[config.mk]
export PLATFORM = ihp-sg13g2
export DESIGN_NAME = hazard_unit_flat
export DESIGN_NICKNAME = d
export VERILOG_FILES = /design/src/rtl/hazard_unit_if.sv /design/src/rtl/hazard_unit.sv /design/src/flat_wrapper.sv
export SDC_FILE = /design/constraint.sdc
export NUM_CORES = 1
export LEC_CHECK = 0
export ABC_CLOCK_PERIOD_IN_PS = 1510
export BUFFER_PORTS_ARGS = -buffer_cell sg13g2_buf_2
export CAP_MARGIN = 15
export CORE_ASPECT_RATIO = 1.1
export CORE_MARGIN = 20
export CORE_UTILIZATION = 44
export DETAILED_ROUTE_END_ITERATION = 12
export PLACE_DENSITY = 0.82
export SLEW_MARGIN = 20
export SYNTH_ARGS = -nofsm -noshare
export SYNTH_HDL_FRONTEND = slang
export SYNTH_SLANG_ARGS = --single-unit
[constraint.sdc]
create_clock -name clk -period 1.51 [get_ports clk]
set_clock_uncertainty 0.1 [all_clocks]
set_input_delay 0.2265 -clock clk [delete_from_list [all_inputs] [get_ports clk]]
set_output_delay 0.2265 -clock clk [all_outputs]
set_load 0.005 [all_outputs]
[src/rtl/hazard_unit_if.sv]
// Pipeline-hazard bus between the controller/datapath (master) and the hazard unit (slave).
interface hazard_unit_if #(parameter int CNT_W = 32);
    logic [4:0]       rsD, rtD, rsE, rtE;
    logic [4:0]       writeregE, writeregM, writeregW;
    logic             regwriteE, regwriteM, regwriteW;
    logic             memtoregE, memtoregM, memwriteM;
    logic             branchD, bneD, jumpD, pcsrcD;
    logic             dmem_ack;
    logic             forwardAD, forwardBD;
    logic [1:0]       forwardAE, forwardBE;
    logic             stallF, stallD, stallE, stallM;
    logic             flushD, flushE, flushW;
    logic             mem_err;
    logic [CNT_W-1:0] stall_cycles, load_use_cnt;

    modport master (
        output rsD, rtD, rsE, rtE, writeregE, writeregM, writeregW,
               regwriteE, regwriteM, regwriteW, memtoregE, memtoregM, memwriteM,
               branchD, bneD, jumpD, pcsrcD, dmem_ack,
        input  forwardAD, forwardBD, forwardAE, forwardBE,
               stallF, stallD, stallE, stallM, flushD, flushE, flushW,
               mem_err, stall_cycles, load_use_cnt
    );

    modport slave (
        input  rsD, rtD, rsE, rtE, writeregE, writeregM, writeregW,
               regwriteE, regwriteM, regwriteW, memtoregE, memtoregM, memwriteM,
               branchD, bneD, jumpD, pcsrcD, dmem_ack,
        output forwardAD, forwardBD, forwardAE, forwardBE,
               stallF, stallD, stallE, stallM, flushD, flushE, flushW,
               mem_err, stall_cycles, load_use_cnt
    );
endinterface

[src/rtl/hazard_unit.sv]
// Hazard unit: forwarding selects, load-use/branch stalls and a data-memory wait FSM.
// Optional performance counters are built only when HAZARD_PERF_CNT_EN is defined.

// One operand's bypass logic; instantiated once per source register (rs, rt).
module hazardFwdLane (
    input  logic [4:0] srcD,
    input  logic [4:0] srcE,
    input  logic [4:0] writeregM,
    input  logic [4:0] writeregW,
    input  logic       regwriteM,
    input  logic       regwriteW,
    output logic [1:0] fwdE,
    output logic       fwdD
);
    logic hitEM, hitEW;

    assign hitEM = (srcE != 5'd0) && (srcE == writeregM) && regwriteM;
    assign hitEW = (srcE != 5'd0) && (srcE == writeregW) && regwriteW;
    assign fwdE  = hitEM ? 2'b10 : (hitEW ? 2'b01 : 2'b00);
    assign fwdD  = (srcD != 5'd0) && (srcD == writeregM) && regwriteM;
endmodule

module hazard_unit #(
    parameter int MEM_TIMEOUT = 16,
    parameter int CNT_W       = 32
) (
    input logic          clk,
    input logic          reset,
    hazard_unit_if.slave hu
);
    localparam int NUM_OPS = 2;
    localparam logic [7:0] TIMEOUT_LAST = 8'(MEM_TIMEOUT - 1);

    typedef enum logic [1:0] {IDLE, WAIT, ERR} memState_t;

    memState_t state, stateNxt;
    logic [7:0] waitCnt, waitCntNxt;
    logic       memErr, memStall, timeout, accM;
    logic       lwStall, brStall, stallAny;

    logic [NUM_OPS-1:0][4:0] srcD, srcE;
    logic [NUM_OPS-1:0][1:0] fwdE;
    logic [NUM_OPS-1:0]      fwdD;

    assign srcD = {hu.rtD, hu.rsD};
    assign srcE = {hu.rtE, hu.rsE};

    generate
        for (genvar g = 0; g < NUM_OPS; g++) begin : gOp
            hazardFwdLane uLane (
                .srcD      (srcD[g]),
                .srcE      (srcE[g]),
                .writeregM (hu.writeregM),
                .writeregW (hu.writeregW),
                .regwriteM (hu.regwriteM),
                .regwriteW (hu.regwriteW),
                .fwdE      (fwdE[g]),
                .fwdD      (fwdD[g])
            );
        end
    endgenerate

    assign lwStall = hu.memtoregE && (hu.rtE != 5'd0) &&
                     ((hu.rsD == hu.rtE) || (hu.rtD == hu.rtE));

    assign brStall = (hu.branchD || hu.bneD) &&
        ((hu.regwriteE && (hu.writeregE != 5'd0) &&
          ((hu.writeregE == hu.rsD) || (hu.writeregE == hu.rtD))) ||
         (hu.memtoregM && (hu.writeregM != 5'd0) &&
          ((hu.writeregM == hu.rsD) || (hu.writeregM == hu.rtD))));

    assign accM = hu.memtoregM || hu.memwriteM;

    // Memory wait: stall is Mealy so an ack releases the pipe in the same cycle.
    always_comb begin
        stateNxt   = state;
        waitCntNxt = waitCnt;
        memStall   = 1'b0;
        timeout    = 1'b0;
        case (state)
            IDLE: begin
                if (accM && !hu.dmem_ack) begin
                    stateNxt   = WAIT;
                    waitCntNxt = 8'd1;
                    memStall   = 1'b1;
                end
            end
            WAIT: begin
                if (hu.dmem_ack) begin
                    stateNxt   = IDLE;
                    waitCntNxt = 8'd0;
                end else if (waitCnt == TIMEOUT_LAST) begin
                    stateNxt   = ERR;
                    waitCntNxt = 8'd0;
                    timeout    = 1'b1;
                end else begin
                    waitCntNxt = waitCnt + 8'd1;
                    memStall   = 1'b1;
                end
            end
            // One quiet cycle so the timed-out instruction is not stalled again.
            ERR:     stateNxt = IDLE;
            default: stateNxt = IDLE;
        endcase
    end

    always_ff @(posedge clk) begin
        if (!reset) begin
            state   <= IDLE;
            waitCnt <= 8'd0;
            memErr  <= 1'b0;
        end else begin
            state   <= stateNxt;
            waitCnt <= waitCntNxt;
            if (timeout) memErr <= 1'b1;
        end
    end

    assign stallAny = lwStall || brStall || memStall;

    // Everything is quiet while reset is held, regardless of FSM state.
    assign hu.forwardAE = reset ? fwdE[0] : 2'b00;
    assign hu.forwardBE = reset ? fwdE[1] : 2'b00;
    assign hu.forwardAD = reset && fwdD[0];
    assign hu.forwardBD = reset && fwdD[1];
    assign hu.stallF    = reset && stallAny;
    assign hu.stallD    = reset && stallAny;
    assign hu.stallE    = reset && memStall;
    assign hu.stallM    = reset && memStall;
    assign hu.flushW    = reset && memStall;
    assign hu.flushE    = reset && (lwStall || brStall) && !memStall;
    assign hu.flushD    = reset && (hu.pcsrcD || hu.jumpD) && !stallAny;
    assign hu.mem_err   = memErr;

`ifdef HAZARD_PERF_CNT_EN
    localparam logic [CNT_W-1:0] CNT_ONE = CNT_W'(1);

    logic [CNT_W-1:0] stallCycles, loadUseCnt;

    always_ff @(posedge clk) begin
        if (!reset) begin
            stallCycles <= '0;
            loadUseCnt  <= '0;
        end else begin
            if (stallAny && !(&stallCycles))
                stallCycles <= stallCycles + CNT_ONE;
            if (lwStall && !memStall && !(&loadUseCnt))
                loadUseCnt <= loadUseCnt + CNT_ONE;
        end
    end

    assign hu.stall_cycles = stallCycles;
    assign hu.load_use_cnt = loadUseCnt;
`else
    assign hu.stall_cycles = '0;
    assign hu.load_use_cnt = '0;
`endif
endmodule

[src/flat_wrapper.sv]
// flat-port wrapper written by rule: the top's interface ports become plain ports
module hazard_unit_flat 
#(
    parameter int MEM_TIMEOUT = 16,
    parameter int CNT_W       = 32
)
  (clk, reset, hu_rsD, hu_rtD, hu_rsE, hu_rtE, hu_writeregE, hu_writeregM, hu_writeregW, hu_regwriteE, hu_regwriteM, hu_regwriteW, hu_memtoregE, hu_memtoregM, hu_memwriteM, hu_branchD, hu_bneD, hu_jumpD, hu_pcsrcD, hu_dmem_ack, hu_forwardAD, hu_forwardBD, hu_forwardAE, hu_forwardBE, hu_stallF, hu_stallD, hu_stallE, hu_stallM, hu_flushD, hu_flushE, hu_flushW, hu_mem_err, hu_stall_cycles, hu_load_use_cnt);
  hazard_unit_if #(.CNT_W(CNT_W)) hu_i ();
  input logic clk;
  input logic reset;
  input wire logic [$bits(hu_i.rsD)-1:0] hu_rsD;
  input wire logic [$bits(hu_i.rtD)-1:0] hu_rtD;
  input wire logic [$bits(hu_i.rsE)-1:0] hu_rsE;
  input wire logic [$bits(hu_i.rtE)-1:0] hu_rtE;
  input wire logic [$bits(hu_i.writeregE)-1:0] hu_writeregE;
  input wire logic [$bits(hu_i.writeregM)-1:0] hu_writeregM;
  input wire logic [$bits(hu_i.writeregW)-1:0] hu_writeregW;
  input wire logic [$bits(hu_i.regwriteE)-1:0] hu_regwriteE;
  input wire logic [$bits(hu_i.regwriteM)-1:0] hu_regwriteM;
  input wire logic [$bits(hu_i.regwriteW)-1:0] hu_regwriteW;
  input wire logic [$bits(hu_i.memtoregE)-1:0] hu_memtoregE;
  input wire logic [$bits(hu_i.memtoregM)-1:0] hu_memtoregM;
  input wire logic [$bits(hu_i.memwriteM)-1:0] hu_memwriteM;
  input wire logic [$bits(hu_i.branchD)-1:0] hu_branchD;
  input wire logic [$bits(hu_i.bneD)-1:0] hu_bneD;
  input wire logic [$bits(hu_i.jumpD)-1:0] hu_jumpD;
  input wire logic [$bits(hu_i.pcsrcD)-1:0] hu_pcsrcD;
  input wire logic [$bits(hu_i.dmem_ack)-1:0] hu_dmem_ack;
  output wire logic [$bits(hu_i.forwardAD)-1:0] hu_forwardAD;
  output wire logic [$bits(hu_i.forwardBD)-1:0] hu_forwardBD;
  output wire logic [$bits(hu_i.forwardAE)-1:0] hu_forwardAE;
  output wire logic [$bits(hu_i.forwardBE)-1:0] hu_forwardBE;
  output wire logic [$bits(hu_i.stallF)-1:0] hu_stallF;
  output wire logic [$bits(hu_i.stallD)-1:0] hu_stallD;
  output wire logic [$bits(hu_i.stallE)-1:0] hu_stallE;
  output wire logic [$bits(hu_i.stallM)-1:0] hu_stallM;
  output wire logic [$bits(hu_i.flushD)-1:0] hu_flushD;
  output wire logic [$bits(hu_i.flushE)-1:0] hu_flushE;
  output wire logic [$bits(hu_i.flushW)-1:0] hu_flushW;
  output wire logic [$bits(hu_i.mem_err)-1:0] hu_mem_err;
  output wire logic [$bits(hu_i.stall_cycles)-1:0] hu_stall_cycles;
  output wire logic [$bits(hu_i.load_use_cnt)-1:0] hu_load_use_cnt;
  assign hu_i.rsD = hu_rsD;
  assign hu_i.rtD = hu_rtD;
  assign hu_i.rsE = hu_rsE;
  assign hu_i.rtE = hu_rtE;
  assign hu_i.writeregE = hu_writeregE;
  assign hu_i.writeregM = hu_writeregM;
  assign hu_i.writeregW = hu_writeregW;
  assign hu_i.regwriteE = hu_regwriteE;
  assign hu_i.regwriteM = hu_regwriteM;
  assign hu_i.regwriteW = hu_regwriteW;
  assign hu_i.memtoregE = hu_memtoregE;
  assign hu_i.memtoregM = hu_memtoregM;
  assign hu_i.memwriteM = hu_memwriteM;
  assign hu_i.branchD = hu_branchD;
  assign hu_i.bneD = hu_bneD;
  assign hu_i.jumpD = hu_jumpD;
  assign hu_i.pcsrcD = hu_pcsrcD;
  assign hu_i.dmem_ack = hu_dmem_ack;
  assign hu_forwardAD = hu_i.forwardAD;
  assign hu_forwardBD = hu_i.forwardBD;
  assign hu_forwardAE = hu_i.forwardAE;
  assign hu_forwardBE = hu_i.forwardBE;
  assign hu_stallF = hu_i.stallF;
  assign hu_stallD = hu_i.stallD;
  assign hu_stallE = hu_i.stallE;
  assign hu_stallM = hu_i.stallM;
  assign hu_flushD = hu_i.flushD;
  assign hu_flushE = hu_i.flushE;
  assign hu_flushW = hu_i.flushW;
  assign hu_mem_err = hu_i.mem_err;
  assign hu_stall_cycles = hu_i.stall_cycles;
  assign hu_load_use_cnt = hu_i.load_use_cnt;
  hazard_unit #(.MEM_TIMEOUT(MEM_TIMEOUT), .CNT_W(CNT_W)) u_core (.clk(clk), .reset(reset), .hu(hu_i));
endmodule
* Word-level counts from Yosys, hierarchy flattened
Cells that the tools add are included.
Operators by class: add/sub/neg operators 1, multipliers 0, divide/modulo/power cells 0, magnitude comparators 0, equality and inequality tests 16, shift-type cells 0, muxes and demuxes 21, bitwise operators 0, reductions and logical operators 50
Operators by type and width (number):
- equality test 5 bit | 12
- nonzero test 5 bit | 6
- logical AND 1 bit | 28
- two-way mux 8 bit | 3
- one-hot mux 8 bit (2 select lines) | 1
- two-way mux 2 bit | 7
- logical OR 1 bit | 9
- adder 8 x 1 -> 8 bit, second input constant | 1
- equality test 8 x 4 -> 1 bit, second input constant | 1
- two-way mux 1 bit | 8
- one-hot mux 2 bit (2 select lines) | 1
- AND reduction 2 bit | 2
- zero test 1 bit | 3
- inequality test 3 x 2 -> 1 bit, second input constant | 1
- equality test 2 x 1 -> 1 bit, second input constant | 1
- zero test 2 bit | 1
- inequality test 2 x 1 -> 1 bit, second input constant | 1
- one-hot mux 1 bit (2 select lines) | 1
- nonzero test 2 bit | 1
Storage, ports and cells: register bits 11, bits in latches 0, bits in writable memories 0, memory bits (read-only) 0, memories 0

* Depth between registers and ports, before layout
Gate-level depths: netlist of the first run.
depth in word-level cells 9, gate-level depth with buffers 7, gate-level depth less buffers 6

* Hierarchy
Synthesis of the first run repeated with hierarchy kept, for this count alone.
Unflattened totals: cell total of the unflattened synthesis 252, area total of the unflattened synthesis 3051.8 µm²
Modules (own cells, without submodules):
- hazard_unit | instances 1, cells each 196, area an instance 2307.9 µm²
- hazardFwdLane | instances 2, cells each 28, area an instance 372.0 µm²

* Worst setup path before layout of the first run
No wires, ideal clock.
path kind input -> output, start input port hu_writeregM[4], end output port hu_stallF, arrival 954 ps, path slack 229 ps, cell stages on the path 7, path through xor2_1 -> nor3_1 -> nand3_1 -> a221oi_1 -> nor3_1 -> a21oi_1 -> buf_1
On the way: longest elaborated chain between the ends 8
Ends and longest elaborated chain:
- start: declaration | line flat_wrapper.sv:16 | input wire logic [$bits(hu_i.writeregM)-1:0] hu_writeregM;
- equality test 5 bit or nonzero test 5 bit (tied branches) | line hazard_unit.sv:70, hazard_unit.sv:69
- logical OR 1 bit or logical AND 1 bit (tied branches) | line hazard_unit.sv:70, hazard_unit.sv:69
- logical AND 1 bit * | line hazard_unit.sv:69 | (hu.memtoregM && (hu.writeregM != 5'd0) &&
- logical OR 1 bit * | line hazard_unit.sv:68 | ((hu.writeregE == hu.rsD) || (hu.writeregE == hu.rtD))) ||
- logical AND 1 bit * | line hazard_unit.sv:66 | assign brStall = (hu.branchD || hu.bneD) &&
- logical OR 1 bit * (2 in a row) | line hazard_unit.sv:119 | assign stallAny = lwStall || brStall || memStall;
- logical AND 1 bit *
- end: declaration | line flat_wrapper.sv:33 | output wire logic [$bits(hu_i.stallF)-1:0] hu_stallF;
Mark *: on every way between the ends. The rest lies on a longest branch, timed or not.

* Worst setup path after layout of the first run
start input port hu_rtE[3], end output port hu_flushD
On the way: longest elaborated chain between the ends 7
Ends and longest elaborated chain:
- start: declaration | line flat_wrapper.sv:14 | input wire logic [$bits(hu_i.rtE)-1:0] hu_rtE;
- equality test 5 bit or nonzero test 5 bit (tied branches) | line hazard_unit.sv:64, hazard_unit.sv:63
- logical OR 1 bit or logical AND 1 bit (tied branches) | line hazard_unit.sv:64, hazard_unit.sv:63
- logical AND 1 bit * | line hazard_unit.sv:63 | assign lwStall = hu.memtoregE && (hu.rtE != 5'd0) &&
- logical OR 1 bit * (2 in a row) | line hazard_unit.sv:119
- zero test 1 bit * | line hazard_unit.sv:132 | assign hu.flushD = reset && (hu.pcsrcD || hu.jumpD) && !stallAny;
- logical AND 1 bit * | line hazard_unit.sv:132
- end: declaration | line flat_wrapper.sv:37 | output wire logic [$bits(hu_i.flushD)-1:0] hu_flushD;
Marks and branches as above.

==> flow_metrics.env, run 1 <==
export IMPL_status="finished, final reports clean"
export IMPL_drtIter0Drc=68
export IMPL_final_cells=325
export IMPL_maxCapViolCount=0
export IMPL_critPathMaxFanout=4
export IMPL_dr_wl_metal3_mm=3.28
export IMPL_vdd_drop_max_mv=1.16
export IMPL_path_cells="buf_2 -> nor4_1 -> nor2b_2 -> nand2b_2 -> a21oi_2 -> nor3_2 -> and2_1 -> buf_2"
export IMPL_tightest_slew_ns=0.203
export IMPL_required_ns=1.18
export IMPL_wire_per_inst_um=23.9
export IMPL_placed_cells=316
export IMPL_relSlewSlack_pct=91.9
export IMPL_cts_buffers=3
export IMPL_ys_ff_latch=11
export IMPL_clock_sinks=11
export IMPL_core_area_mm2=0.00598
export IMPL_drt_metal2_wl_mm=4.25
export IMPL_fillerInstances=321
export IMPL_grt_usage_pct=7.03
export IMPL_place_hpwl_mm=6.80
export IMPL_synthCells=236
export IMPL_grt_pass1_vias=1546
export IMPL_cts_buffer_depth=2
export IMPL_grt_max_degree=9
export IMPL_gp_congestion=0.633
export IMPL_crit_path_end_kind="primary output"
export IMPL_drv_slew=0
export IMPL_ant_nets=0
export IMPL_pre_cts_slack_ns=0.00184
export IMPL_crit_top_cell="buf_2"
export IMPL_final_core_util_pct=62.4
export IMPL_die_area_mm2=0.0142
export IMPL_fin_setup_tns_ns=0
export IMPL_power_leakage_uw=0.161
export IMPL_ios=126
export IMPL_metal4_length_um=244
export IMPL_cpMaxStageDelayCell="nor3_2"
export IMPL_hold_class="input port to register"
export IMPL_port_buffer_count=61
export IMPL_drcViolationCount=0
export IMPL_cpPeakStageDelay_ns=0.16
export IMPL_die_w_um=116
export IMPL_reg2reg_slack_ns=0.23
export IMPL_fp_row_count=21
export IMPL_antenna_cells=0
export IMPL_dr_max_layer_used="Metal4"
export IMPL_yosysUniqueCellTypes=28
export IMPL_finalHoldViolCount=0
export IMPL_post_drt_via_cell_ratio=4.74
export IMPL_ys_warn_count=1
export IMPL_setup_slack_ns=0.0499
export IMPL_vias=1540
export IMPL_critical_path_class="input port to primary output"
export IMPL_period_minus_slack_ns=1.46
export IMPL_hold_buffers=0
export IMPL_startpoint_type="input port"
export IMPL_synth_ff_type="dfrbpq_1"
export IMPL_period_share_pct=96.7
export IMPL_syn_area_per_cell_um2=11.7
export IMPL_dr_pass1_iters=4
export IMPL_grt_ovfl_total=0
export IMPL_taps=0
export IMPL_insertion_delay_ns=0.17
export IMPL_clockRootBuffer="buf_4"
export IMPL_worstPathArrival_ns=1.13
export IMPL_areaGrowthSynthToFinish_pct=35.1
export IMPL_cts_tree="done"
export IMPL_drv_fanout=0
export IMPL_netlist_area_mm2=0.00276
export IMPL_grt_first_pass_wirelength_mm=11.0
export IMPL_rsz0062_at_grt="yes"
export IMPL_routed_wirelength_mm=7.78
export IMPL_start_util_pct=46.2
export IMPL_setup_viol=0
export IMPL_critPathTopFamily="simple AND/OR/NAND/NOR gates"
export IMPL_final_nets=374
export IMPL_layout_drive_gt1_share_pct=26.2
export IMPL_die_h_um=123
export IMPL_ys_seq_area_share_pct=19.5
export IMPL_antenna_found_initial=0
export IMPL_max_freq_ghz=0.685
export IMPL_cp_num_buf_inv=2
export IMPL_power_density_mw_per_mm2=214
export IMPL_cts_max_level=1
export IMPL_cts_clk_slew_worst_paths_ns=0.04
==> metrics by stage <==
step	total power (uW)	area (um2)	hold slack [ns]
5_1_grt	839	3730	0.234
6_report	798	3730	0.221
2_1_floorplan	554	3290	0.199
3_3_place_gp	623	3450	0.219
3_5_place_dp	627	3450	0.229
4_1_cts	764	3520	0.214
==> routing by layer <==
layer	up-vias	track usage (%)
Metal2	668	18.4
Metal4	0	0.0664
Metal5	-	0
Metal3	44	10.7
Metal1	828	-
==> path summary, 6_finish.rpt <==
kind                      from  cells past startpoint                 to
max                  hu_rtE[3]                      8          hu_flushD
min                hu_dmem_ack                      4    u_core.state[1]
max reg2reg  u_core.waitCnt[0]                      6  u_core.waitCnt[7]
min reg2reg  u_core.waitCnt[3]                      2  u_core.waitCnt[3]
==> layout make-up <==
type | instances | area [um2] | share of cell area (%)
clock buffer | 3 | 43.5 | 1.17
clock inverter | 1 | 5.44 | 0.146
inverter | 10 | 54.4 | 1.46
multi-input combinational | 145 | 1720 | 46.1
sequential | 11 | 541 | 14.5
tie | 75 | 544 | 14.6
timing repair buffer | 80 | 822 | 22.0
==> logic make-up (layout without fill, tap and decap cells) <==
family / Yosys count / count (layout) / share of synthesized area [%]
DFF: 11 / 11 / 19.5
other: 2 / 75 / 0.525
and+or+nand+nor: 76 / 76 / 25.9
xor gates and xnor gates: 54 / 54 / 28.4
buffers and inverters: 78 / 94 / 20.1
AOI/OAI and AO/OA: 15 / 15 / 5.58
==> repair_timing <==
| item | 4_1_cts | 5_1_grt |
|---|---|---|
| pin swaps | 1 | 18 |
| gates resized for setup | 3 | 26 |
| setup buffers | 0 | 5 |
| endpoints found under the setup margin | 3 | 7 |
==> worst min-delay path: cells and delay by family <==
family                 cells  cell delay (ns)
AND/OR/NAND/NOR            3             0.17
buffers and inverters      1             0.06
==> flip-flops by register name (all words and copies together), names as in the netlist <==
| signal | count |
|---|---|
| u_core.hu.mem_err | 1 |
| u_core.state | 2 |
| u_core.waitCnt | 8 |
==> power breakdown <==
group | total, uW | internal (uW) | switching, uW
combinational | 259 | 122 | 136
clock | 137 | 75.0 | 61.5
sequential | 402 | 399 | 3.63
==> cells in the final DEF (no fill, tap or decap), drive strengths merged, types with 2 or more instances in the layout <==
master / count
nand2b: 5
and2: 4
nor2: 16
o21ai: 7
nand2: 4
a22oi: 2
nor3: 13
nand3: 8
xor2: 26
inv: 11
nor4: 11
xnor2: 28
a221oi: 2
nand4: 7
dfrbpq: 11
tielo: 64
buf: 83
tiehi: 11
a21oi: 3
nor2b: 5
==> synth_stat cells, types with 2 or more instances <==
cell type | number | area, um2
nand3_1 | 8 | 72.6
nor2b_1 | 4 | 36.3
nand2_1 | 4 | 29.0
a21oi_1 | 3 | 27.2
buf_1 | 67 | 486
nand4_1 | 7 | 76.2
xor2_1 | 26 | 377
o21ai_1 | 7 | 63.5
nand2b_1 | 5 | 45.4
inv_1 | 10 | 54.4
a22oi_1 | 2 | 21.7
a221oi_1 | 2 | 29.0
nor2_1 | 16 | 116
and2_1 | 4 | 36.3
dfrbpq_1 | 11 | 539
nor4_1 | 10 | 109
xnor2_1 | 28 | 406
nor3_1 | 12 | 109
(Power assumes the default switching activity.)
==> inputs of run 2 (changes only) <==
Settings changed: ABC_CLOCK_PERIOD_IN_PS 1510 to 1400, CORE_UTILIZATION 44 to 46, PLACE_DENSITY 0.82 to 0.83, SYNTH_HIERARCHICAL from default to 1.
Clock period 1.51 ns to 1.4 ns, I/O delays scaled along.
==> run 2 against run 1 <==
Against the previous run:
- critical path depth did not move
- non-clock buffer count rose by 6
- clock power rose by 10%
- final cell count rose by 5.8%
- critical path type unchanged
- critical endpoint is now hu_forwardBD
- highest routed layer unchanged
==> flow_metrics.env, run 2 <==
export IMPL_cts_max_level=1
export IMPL_final_cell_mix="tielo (64), buf_2 (54), xor2_1 (33)"
export IMPL_vias=1742
export IMPL_period_minus_slack_ns=1.38
export IMPL_status="finished, final reports clean"
export IMPL_fp_row_count=21
export IMPL_place_hpwl_mm=7.31
export IMPL_final_cells=344
export IMPL_syn_area_per_cell_um2=12.1
export IMPL_taps=0
export IMPL_power_switching_uw=250
export IMPL_cts_tree="done"
export IMPL_rr_startpoint="u_core/waitCnt[0]"
export IMPL_synthTopCellsByCount="buf_1 (70), xor2_1 (33), xnor2_1 (30), nor2_1 (14)"
export IMPL_die_w_um=118
export IMPL_rsz0062_at_grt="yes"
export IMPL_regMostFlops="u_core/waitCnt"
export IMPL_die_area_mm2=0.0148
export IMPL_areaGrowthSynthToFinish_pct=37.5
export IMPL_power_density_mw_per_mm2=220
export IMPL_multi_input_area_mm2=0.00204
export IMPL_regArea_um2=539
export IMPL_wire_per_inst_um=26.2
export IMPL_max_freq_ghz=0.723
export IMPL_ant_nets=0
export IMPL_path_cells="buf_2 -> buf_2 -> xor2_1 -> nor3_1 -> nand3_1 -> nor2_1 -> and2_1 -> buf_2"
export IMPL_swShare_pct=27.1
export IMPL_power_frac_comb_pct=36.8
export IMPL_synthCells=252
export IMPL_netlist_top_cells_area="dfrbpq_1 (18%), buf_1 (17%), xor2_1 (16%)"
export IMPL_layout_drive_gt1_share_pct=28.2
export IMPL_startpoint_type="input port"
export IMPL_insertion_delay_ns=0.17
export IMPL_clock_sinks=11
export IMPL_final_core_util_pct=68.4
export IMPL_critical_path_class="input port to primary output"
export IMPL_placed_cells=336
export IMPL_worstPathArrival_ns=1.07
export IMPL_ios=126
export IMPL_cts_clk_slew_worst_paths_ns=0.04
export IMPL_dr_pass1_iters=4
export IMPL_antenna_found_initial=0
export IMPL_relSlewSlack_pct=93.1
export IMPL_p_int_uw=675
export IMPL_drtIter0Drc=153
export IMPL_cpMaxStageDelayCell="nor3_1"
export IMPL_grt_max_degree=9
export IMPL_timing_rr_end="u_core/waitCnt[7]"
export IMPL_pwr_share_clk_pct=16.3
export IMPL_power_leakage_uw=0.150
export IMPL_critPathCapture="hu_forwardBD"
export IMPL_final_nets=393
export IMPL_reg2reg_slack_ns=0.25
export IMPL_cp_num_buf_inv=3
export IMPL_port_buffer_count=61
export IMPL_power_frac_seq_pct=46.9
export IMPL_yosysMostFrequentCell="buf_1"
export IMPL_hold_class="input port to register"
export IMPL_netlist_area_mm2=0.00305
export IMPL_finalHoldViolCount=0
export IMPL_required_ns=1.09
export IMPL_maxCapViolCount=0
export IMPL_routed_wirelength_mm=9.01
export IMPL_cts_buffers=3
export IMPL_largest_reg_flops=8
export IMPL_drcViolationCount=0
export IMPL_crit_path_end_kind="primary output"
export IMPL_clockRootBuffer="buf_4"
export IMPL_vdd_drop_max_mv=1.26
export IMPL_synth_largest_area_cell="dfrbpq_1"
export IMPL_drv_fanout=0
export IMPL_reg2regPathDepth=5
export IMPL_cts_buffer_depth=2
export IMPL_antenna_cells=0
export IMPL_ys_warn_count=6
export IMPL_synth_ff_type="dfrbpq_1"
export IMPL_netlist_area_leader_share_pct=17.7
export IMPL_tightest_slew_ns=0.174
export IMPL_grt_pass1_vias=1688
export IMPL_mostFrequentLayoutCell="tielo"
export IMPL_fillerInstances=300
export IMPL_ys_ff_latch=11
export IMPL_gp_congestion=0.593
export IMPL_grt_usage_pct=7.45
export IMPL_cpPeakStageDelay_ns=0.15
export IMPL_drv_slew=0
export IMPL_ys_seq_area_share_pct=17.7
export IMPL_post_drt_via_cell_ratio=5.06
export IMPL_start_util_pct=49.7
export IMPL_crit_top_cell="buf_2"
export IMPL_grt_ovfl_total=0
export IMPL_hold_buffers=0
export IMPL_core_area_mm2=0.00613
export IMPL_path_depth=8
export IMPL_period_share_pct=98.8
export IMPL_critPathMaxFanout=6
export IMPL_die_h_um=125
export IMPL_yosysUniqueCellTypes=31
export IMPL_setup_viol=0
export IMPL_critPathTopFamily="simple AND/OR/NAND/NOR gates"
export IMPL_critPathLaunch="hu_writeregM[2]"
export IMPL_grt_first_pass_wirelength_mm=12.0
[run 2: how the worst min path moves through the flow]
stage | startpoint | end | cells past startpoint
3_3_place_gp | u_core/hu.mem_err | u_core/hu.mem_err | 2
4_1_cts | reset | u_core/waitCnt[0] | 2
5_1_grt | reset | u_core/waitCnt[0] | 2
2_1_floorplan | u_core/hu.mem_err | u_core/hu.mem_err | 2
6_report | reset | u_core/waitCnt[0] | 2
3_5_place_dp | u_core/hu.mem_err | u_core/hu.mem_err | 2
[run 2: kinds of logic after synthesis]
kind of cell,share of synthesized area (%)
and+or+nand+nor,28.3
buffers and inverters,17.7
other,0.476
DFF,17.7
AOI/OAI and AO/OA,5.94
xor gates and xnor gates,30.0
[run 2: per-layer routing]
| metal | part of all wire, % | track usage [%] | wire [um] | up-vias |
|---|---|---|---|---|
| Metal5 | 0 | 0 | 0 | - |
| Metal1 | - | - | - | 901 |
| Metal4 | 5.6 | 0 | 505 | 0 |
| Metal2 | 60 | 21.2 | 5390 | 779 |
| Metal3 | 35 | 10.1 | 3110 | 62 |
[run 2: metrics by stage]
stage / power (uW) / cell area, um2 / setup TNS, ns / setup WS [ns] / hold slack (ns)
finish: 925 / 4190 / 0 / 0.0164 / 0.122
global route: 972 / 4190 / -0.111 / -0.0515 / 0.130
CTS: 863 / 3840 / -0.00658 / -0.00658 / 0.120
detailed placement: 710 / 3780 / -0.0264 / -0.0133 / 0.194
global placement: 703 / 3780 / 0 / 0.00602 / 0.180
floorplan: 615 / 3580 / 0 / 0.164 / 0.169
[run 2: cell type report]
cell class / instances / area share (%)
inverter: 4 / 0.519
clock buffer: 3 / 1.04
tie: 75 / 13.0
sequential: 11 / 12.8
timing repair buffer: 86 / 23.9
clock inverter: 1 / 0.130
multi-input combinational: 164 / 48.6
[run 2: power groups by stage]
stage	clock network, uW	registers [uW]	logic [uW]
after global placement	0	439	265
after global routing	170	434	369
after detailed placement	0	439	270
after CTS	157	434	272
after floorplan	0	438	177
final	151	434	340
[run 2: what timing repair did]
item | in CTS | in global routing
endpoints found under the setup margin | 3 | 12
resized for setup | 2 | 36
setup buffers | 0 | 4
pin swaps | 2 | 20
